==> src/rtl/trace_capture_pkg.sv <==
// Shared definitions for the trace capture block and its host-side checker.
package trace_capture_pkg;

  typedef enum logic [1:0] {
    ST_IDLE,
    ST_ARMED,
    ST_CAPTURE,
    ST_DRAIN
  } state_e;

  // A stored sample is the concatenation {y, x}.
  function automatic int sample_w(input int width);
    return 2 * width;
  endfunction

  // Address width for a buffer of the given depth; a depth of 1 still gets one bit.
  function automatic int ptr_w(input int depth);
    return (depth > 1) ? $clog2(depth) : 1;
  endfunction

endpackage

==> src/rtl/trace_capture_mem.sv <==
// Simple dual-port sample buffer: synchronous write, synchronous read with 1-cycle latency.
module trace_capture_mem
  import trace_capture_pkg::*;
#(
  parameter int DEPTH = 16,
  parameter int SW    = 16
) (
  input  logic                    clk,
  input  logic                    wr_en_i,
  input  logic [ptr_w(DEPTH)-1:0] wr_addr_i,
  input  logic [SW-1:0]           wr_data_i,
  input  logic                    rd_en_i,
  input  logic [ptr_w(DEPTH)-1:0] rd_addr_i,
  output logic [SW-1:0]           rd_data_o
);

  logic [SW-1:0] mem_q [DEPTH];
  logic [SW-1:0] rd_data_q;

  // Write port plus registered read port; the read register holds its word while rd_en_i is low.
  // NOTE: storage and read register carry no reset; nothing reads them before they are written.
  always_ff @(posedge clk) begin
    if (wr_en_i) mem_q[wr_addr_i] <= wr_data_i;
    if (rd_en_i) rd_data_q <= mem_q[rd_addr_i];
  end

  assign rd_data_o = rd_data_q;

endmodule

==> src/rtl/trace_capture.sv <==
// Triggered capture of {y, x} into a DEPTH-entry buffer, drained over a valid/ready stream.
module trace_capture
  import trace_capture_pkg::*;
#(
  parameter int DEPTH = 16,
  parameter int WIDTH = 8
) (
  input  logic                       clk,
  input  logic                       rst,
  input  logic [WIDTH-1:0]           x,
  input  logic [WIDTH-1:0]           y,
  input  logic                       arm,
  input  logic                       trigger,
  input  logic                       abort,
  output logic [sample_w(WIDTH)-1:0] out_data,
  output logic                       out_valid,
  input  logic                       out_ready,
  output logic [ptr_w(DEPTH):0]      count,
  output logic                       busy,
  output logic                       done
);

  localparam int SW = sample_w(WIDTH);
  localparam int PW = ptr_w(DEPTH);
  localparam int CW = PW + 1;
  localparam logic [CW-1:0] DEPTH_C = CW'(DEPTH);

  state_e        state_q;
  logic [PW-1:0] wr_ptr_q;
  logic [PW-1:0] rd_ptr_q;
  logic [CW-1:0] count_q;
  logic          rd_vld_q;     // RAM read register holds a word not yet moved to the output
  logic          out_valid_q;
  logic [SW-1:0] out_data_q;
  logic          busy_q;
  logic          done_q;

  logic          wr_en;
  logic          rd_en;
  logic          xfer;
  logic          load_out;
  logic          cap_last;
  logic [CW-1:0] in_flight;
  logic [SW-1:0] rd_data;

  // Handshake, RAM strobes and read scheduling; the RAM read register acts as the prefetch stage.
  // NOTE: every signal gets a default first so no latch can be inferred.
  always_comb begin
    in_flight = CW'(out_valid_q) + CW'(rd_vld_q);
    xfer      = out_valid_q && out_ready;
    load_out  = rd_vld_q && (!out_valid_q || out_ready);
    cap_last  = (state_q == ST_CAPTURE) && (count_q == DEPTH_C - 1'b1);
    wr_en     = !abort && (((state_q == ST_ARMED) && trigger) || (state_q == ST_CAPTURE));
    // Fetch word 0 on the DRAIN entry edge, then refill whenever the prefetch stage frees up.
    rd_en     = !abort && (cap_last ||
                ((state_q == ST_DRAIN) && (count_q > in_flight) && (!rd_vld_q || load_out)));
  end

  trace_capture_mem #(.DEPTH(DEPTH), .SW(SW)) u_mem (
    .clk       (clk),
    .wr_en_i   (wr_en),
    .wr_addr_i (wr_ptr_q),
    .wr_data_i ({y, x}),
    .rd_en_i   (rd_en),
    .rd_addr_i (rd_ptr_q),
    .rd_data_o (rd_data)
  );

  // Control FSM with pointers, count, output register and registered status flags.
  // NOTE: non-blocking assignments so every register sees pre-edge values of the others.
  always_ff @(posedge clk or posedge rst) begin
    if (rst) begin
      state_q     <= ST_IDLE;
      wr_ptr_q    <= '0;
      rd_ptr_q    <= '0;
      count_q     <= '0;
      rd_vld_q    <= 1'b0;
      out_valid_q <= 1'b0;
      out_data_q  <= '0;
      busy_q      <= 1'b0;
      done_q      <= 1'b0;
    end else if (abort) begin
      state_q     <= ST_IDLE;
      wr_ptr_q    <= '0;
      rd_ptr_q    <= '0;
      count_q     <= '0;
      rd_vld_q    <= 1'b0;
      out_valid_q <= 1'b0;
      busy_q      <= 1'b0;
      done_q      <= 1'b0;
    end else begin
      done_q <= 1'b0;
      if (wr_en) wr_ptr_q <= wr_ptr_q + 1'b1;
      if (rd_en) rd_ptr_q <= rd_ptr_q + 1'b1;

      if (rd_en)         rd_vld_q <= 1'b1;
      else if (load_out) rd_vld_q <= 1'b0;

      if (load_out) begin
        out_valid_q <= 1'b1;
        out_data_q  <= rd_data;
      end else if (xfer) begin
        out_valid_q <= 1'b0;
      end

      unique case (state_q)
        ST_IDLE: begin
          if (arm) begin
            state_q <= ST_ARMED;
            busy_q  <= 1'b1;
          end
        end
        ST_ARMED: begin
          if (trigger) begin
            count_q <= CW'(1);
            state_q <= (DEPTH == 1) ? ST_DRAIN : ST_CAPTURE;
          end
        end
        ST_CAPTURE: begin
          count_q <= count_q + 1'b1;
          if (cap_last) state_q <= ST_DRAIN;
        end
        ST_DRAIN: begin
          if (xfer) begin
            count_q <= count_q - 1'b1;
            if (count_q == CW'(1)) begin
              state_q <= ST_IDLE;
              busy_q  <= 1'b0;
              done_q  <= 1'b1;
            end
          end
        end
        default: state_q <= ST_IDLE;
      endcase
    end
  end

  assign out_data  = out_data_q;
  assign out_valid = out_valid_q;
  assign count     = count_q;
  assign busy      = busy_q;
  assign done      = done_q;

endmodule

==> config.mk <==
export PLATFORM = asap7
export DESIGN_NAME = trace_capture
export DESIGN_NICKNAME = d
export VERILOG_FILES = /design/src/rtl/trace_capture_pkg.sv /design/src/rtl/trace_capture_mem.sv /design/src/rtl/trace_capture.sv
export SDC_FILE = /design/constraint.sdc
export NUM_CORES = 1
export LEC_CHECK = 0
export CORE_MARGIN = 1
export CORE_UTILIZATION = 55
export CORNER = WC
export DETAILED_ROUTE_END_ITERATION = 8
export DONT_BUFFER_PORTS = 1
export PLACE_DENSITY = 0.83
export SYNTH_ARGS = -nofsm -noshare
export SYNTH_HDL_FRONTEND = slang
export SYNTH_SLANG_ARGS = --single-unit
==> constraint.sdc <==
# times in ps, capacitances in fF
create_clock -name clk -period 1045 [get_ports clk]
set_input_delay 156.75 -clock clk [delete_from_list [all_inputs] [get_ports clk]]
set_output_delay 156.75 -clock clk [all_outputs]
set_load 0.5 [all_outputs]
==> Yosys cells after proc, flatten, opt, wreduce, memory -nomap -nowiden <==
Memory sizes are Yosys's and may differ from the RTL's. A register that Yosys moved wholly into a read port is not among the register bits.
Cells that the tools add are included.
{ "totals": {"register_bits": 35, "out_inout_bits": 24, "mem_count": 1, "input_bits": 22, "elab_cells": 85, "ram_bits": 256} }
{ "op_classes": {"n_bitwise": 1, "muxes": 32, "n_eq_ne": 10, "add_sub_neg": 5, "reduce_logical": 26, "n_lt_le_gt_ge": 1} }
{ "mem_list": {"columns": ["name", "depth", "width", "rd", "rd_clocked_by_memory_dff", "write_ports", "line", "source"], "rows": [
  ["u_mem.mem_q", 16, 16, 1, 1, 1, "trace_capture_mem.sv:17", "logic [SW-1:0] mem_q [DEPTH];"]
]} }
{ "ops": {"columns": ["cell", "n"], "rows": [
  ["1-bit 2-to-1 mux", 16],
  ["4-bit 2-to-1 mux", 4],
  ["5-bit 2-to-1 mux", 3],
  ["5-bit one-hot mux with 3 select lines", 1],
  ["2-bit 2-to-1 mux", 6],
  ["3-bit inequality test (second input constant)", 4],
  ["3-bit nonzero test", 3],
  ["4-bit by 1-bit adder with 4-bit output (second input constant)", 2],
  ["1-bit logical AND", 8],
  ["2-bit one-hot mux with 4 select lines", 1],
  ["5-bit by 1-bit adder with 5-bit output (second input constant)", 1],
  ["5-bit by 1-bit == test with 1-bit output (second input constant)", 1],
  ["5-bit by 4-bit == test with 1-bit output (second input constant)", 1],
  ["5-bit by 2-bit greater-than comparator with 1-bit output", 1],
  ["5-bit AND reduction", 1],
  ["5-bit by 1-bit subtractor with 5-bit output (second input constant)", 1],
  ["2-bit == test (second input constant)", 2],
  ["1-bit logical OR", 4],
  ["4-bit AND reduction", 1],
  ["2-bit nonzero test", 2],
  ["4-bit nonzero test", 1],
  ["1-bit logical NOT", 3],
  ["3-bit by 2-bit inequality test with 1-bit output (second input constant)", 1],
  ["3-bit AND reduction", 1],
  ["6 further kinds", 6]
]} }

==> Logic depth before layout (Yosys ltp) <==
{ "depth": {"word_depth": 9, "mapped_depth": 9, "mapped_depth_nobuf": 6} }

==> Modules after synthesis <==
A second synthesis with hierarchy kept.
{ "hier_totals": {"hier_cells": 1590, "area_unflattened_um2": 206.555} }
{ "by_module_without_submodules": {"columns": ["module", "seq_area_each_um2", "instances", "area_per_inst_um2", "cells_each"], "rows": [
  ["trace_capture_mem", 79.315, 1, 178.240, 1384],
  ["trace_capture", 13.268, 1, 28.314, 206]
]} }

==> Worst setup path before layout <==
OpenSTA, ideal clock, no wires.
{ "synth_timing": {"kind": "input to register", "from": "in trigger", "to": "mem u_mem.mem_q[15][10]", "path_slack_ps": 542.7, "arrival_ps": 474.0, "n_path_buf": 3, "path_stages": 9, "required_ps": 1016.7, "setup_ps": 28.3, "cell_sequence": "INVx1 OR3x1 AO21x1 BUFx6f OR5x1 BUFx6f BUFx12f NAND2x1 OA21x2"} }
{ "synth_between": {"elab_chain_cells": 5} }
{ "synth_lines": {"columns": ["item", "line", "source"], "rows": [
  ["start: declaration", "trace_capture.sv:13", "input logic trigger,"],
  ["1-bit logical AND", "trace_capture.sv:53", "wr_en = !abort && (((state_q == ST_ARMED) && trigger) || (state_q == ST_CAPTURE));"],
  ["1-bit logical OR", "trace_capture.sv:53", null],
  ["1-bit logical AND", "trace_capture.sv:53", null],
  ["1-bit 2-to-1 mux", "trace_capture_mem.sv:23", "if (wr_en_i) mem_q[wr_addr_i] <= wr_data_i;"],
  ["1-bit 2-to-1 mux (implied by the code)", "trace_capture_mem.sv:23", null],
  ["end: declaration", "trace_capture_mem.sv:17", null]
]} }
Every way passes these cells.

==> run summary <==
Mean Syn Cell Area -> 0.1347 µm²
Drt wl/cell -> 2.462 µm
Worst slew margin -> 13.74%
Total Routed Length -> 4069 µm
Worst-Margin Slew -> 276.0 ps
Hold depth -> 2
Global-route wire length before repair -> 6236 µm
Reg2Reg Capture Point -> u_mem.rd_data_o[6]$_DFFE_PP_
VDD IR max -> 1.044 mV
Post-synth ARST share -> 11.40%
WP data required -> 1153 ps
RSZ-0062 raised after global routing -> no
Synth cell count leaders -> DFFHQNx1, AO21x1, OA21x2
Placed cell count -> 1587
Post-synthesis register bit count -> 307
Routability cong. -> 0.5755
Setup TNS -> 0 ps
Layout area overhead -> 2.183%
Pwr per Cell Area -> 3156 nW/µm²
Wire length on M4 -> 517 µm
Layout Cells excl Fill -> 1653
RR Startpoint -> rd_ptr_q[1]$_DFFE_PP0P_
Ant. Diodes -> 0
Reg2reg setup slack -> 316 ps
Synth Instances -> 1522
Global-route M3 utilization -> 21.36%
Num rows -> 71
Final Util -> 56.69%
GR M2 Demand/Resource -> 26.18%
Setup violators final -> 0
IO Count -> 46
Clk sinks -> 307
Gr usage total -> 10.58%
Initial Util -> 55.48%
DRC -> 0
First-pass iteration count of the detailed router -> 4
CTS buffer count -> 37
Yosys top cell by area -> DFFHQNx1
Top-area cell type share of the netlist area -> 38.68%
CP Max Fanout -> 28
Nets -> 1507
Number of global-route vias before repair -> 11850
Clock transition at path regs -> 24 ps
Max-slew violations -> 0
Most used DFF post-synth -> DFFHQNx1
ANT nets after route -> 0
Pleak -> 2518 nW
Vias -> 13240
Fmax -> 1371 MHz
Fin crit share -> 69.78%
Placed cell area -> 200.5 µm²
CTS tree -> built
Skew final -> 12.93 ps
Synth warn -> 1
Initial DRC count -> 253
Clock Tree Buf Depth -> 3
Gr ovfl total -> 0
Max-cap violations -> 0
Period minus WS final -> 729.2 ps
Critical path endpoint category -> register
GRT M4 Usage -> 2.558%
HP Start -> abort
Die ar. -> 454.0 µm²
Top post-synthesis cells by area -> DFFHQNx1, AO21x1, OA21x2, NAND2x1, DFFASRHQNx1
Die Height -> 21.31 µm
Hold Path Class -> in -> reg
# H-tree levels -> 2
Worst-skew pair later-pin latency -> 139 ps
CORE AREA -> 369.6 µm²
R2r worst-path depth -> 6
Post-synthesis cell type count -> 32
M2 WL -> 1529 µm
Hold Path Sink -> done$_DFF_PP0_
Fraction of layout cells with a size suffix above 1 -> 29.72%
M3 WL -> 1956 µm
Top-count cell post-synth -> DFFHQNx1
Hold Fails Final Rpt -> 0
Critical path arrival -> 837 ps
Root buf cell -> BUFx4
Mapped Area -> 205.0 µm²
CP startpoint kind -> register
Critical path class -> reg -> reg
Seq/Total Area, Yosys -> 45.15%
Vias per Instance -> 8.007
Most Crowded Layer GR -> M2
I/O Buffers -> 0
Die width -> 21.31 µm
Largest net degree at the start of global routing -> 80
Post-DP HPWL -> 2434 µm
Outcome -> complete, no violations
Fin area -> 209.5 µm²
[metrics by stage]
stage	setup WS (ps)	power (mW)	hold WS (ps)
2_1_floorplan	542.7	0.4469	92.84
3_3_place_gp	349.4	0.4521	94.83
3_5_place_dp	342.6	0.4533	94.92
4_1_cts	333.9	0.6609	4.027
5_1_grt	303.5	0.6773	17.13
6_report	315.8	0.6612	23.71
[cell families (layout without fill, tap and decap cells)]
family                 after synthesis  after routing  share of synthesized area (%)
flip-flops                         307            307                          45.15
other                                1             35                        0.02133
XOR/XNOR                             5              5                         0.3911
buffers and inverters              172            127                          6.627
AND/OR/NAND/NOR                    486            486                          20.97
AO/OA/AOI/OAI                      551            551                          26.84
[metal layers]
metal	vias up	part of all wire, %
M4	73	13
M3	885	48
M5	0	1.6
M6	0	0
M2	7240	38
M7	-	0
M1	5038	-
[sequential cells by signal (all words and copies together), names as in the netlist]
name	count
out_data	16
out_valid	1
u_mem.mem_q	256
rd_ptr_q	4
state_q	2
u_mem.rd_data_o	16
done	1
count	5
busy	1
wr_ptr_q	4
rd_vld_q	1
[how the worst max path moves through the flow]
| stage | start | end | slack (ps) | depth (start not counted) |
|---|---|---|---|---|
| after global placement | rd_ptr_q[1]$_DFFE_PP0P_ | u_mem.rd_data_o[6]$_DFFE_PP_ | 349 | 6 |
| after floorplan | trigger | u_mem.mem_q[15][10]$_DFFE_PP_ | 543 | 9 |
| after CTS | rd_ptr_q[1]$_DFFE_PP0P_ | u_mem.rd_data_o[6]$_DFFE_PP_ | 334 | 6 |
| after global routing | rd_ptr_q[1]$_DFFE_PP0P_ | u_mem.rd_data_o[6]$_DFFE_PP_ | 303 | 6 |
| after detailed placement | rd_ptr_q[1]$_DFFE_PP0P_ | u_mem.rd_data_o[6]$_DFFE_PP_ | 343 | 6 |
| final | rd_ptr_q[1]$_DFFE_PP0P_ | u_mem.rd_data_o[6]$_DFFE_PP_ | 316 | 6 |
[power by group]
part / internal (mW) / leakage [nW] / switching [mW]
clock network: 0.121 / 159 / 0.0941
registers: 0.310 / 968 / 0.0208
logic: 0.0748 / 1390 / 0.0384
[critical path: stages, from the launching register on]
cell and delay, ps:
DFFASRHQNx1 197, INVx1 149, AND2x2 129, OA211x2 97, OR4x1 63, OA21x2 34
AOI21x1 18
[placed cells by master (no fill, tap or decap), types with 2 or more instances in the layout]
cell and count:
AND3x1 15, BUFx5 2, XNOR2x2 4, AO221x1 16, AO22x1 35, DFFASRHQNx1 35
TIEHIx1 35, NAND2x1 154, BUFx2 31, AO21x1 263, AO32x1 2, OR2x2 17
OR5x1 5, AOI21x1 19, BUFx4f 10, OAI22x1 2, AND4x2 4, NOR2x1 134
BUFx4 6, OR3x1 20, INVx2 2, BUFx10 2, OA21x2 185, AND2x2 125
OA211x2 24, INVx1 39, BUFx8 33, OAI21x1 3, DFFHQNx1 272, OR4x1 11
[area by class of cell]
class | instances | area (µm²)
Fill cell | 1814 | 160.0
Clock inverter | 1 | 0.07290
Timing Repair Buffer | 20 | 1.545
Clock buffer | 64 | 8.908
Tap cell | 142 | 4.141
Inverter | 42 | 1.910
Multi-Input combinational cell | 1042 | 98.82
Sequential cell | 307 | 92.58
Tie cell | 35 | 1.531
[what timing repair did]
action                     in CTS  in global routing
gates resized for setup         0                  0
setup endpoints to repair       0                  0
setup buffers                   0                  0
hold buffers                    0                  1
hold endpoints to repair        0                  2
Power figures use the tool's default switching activity.
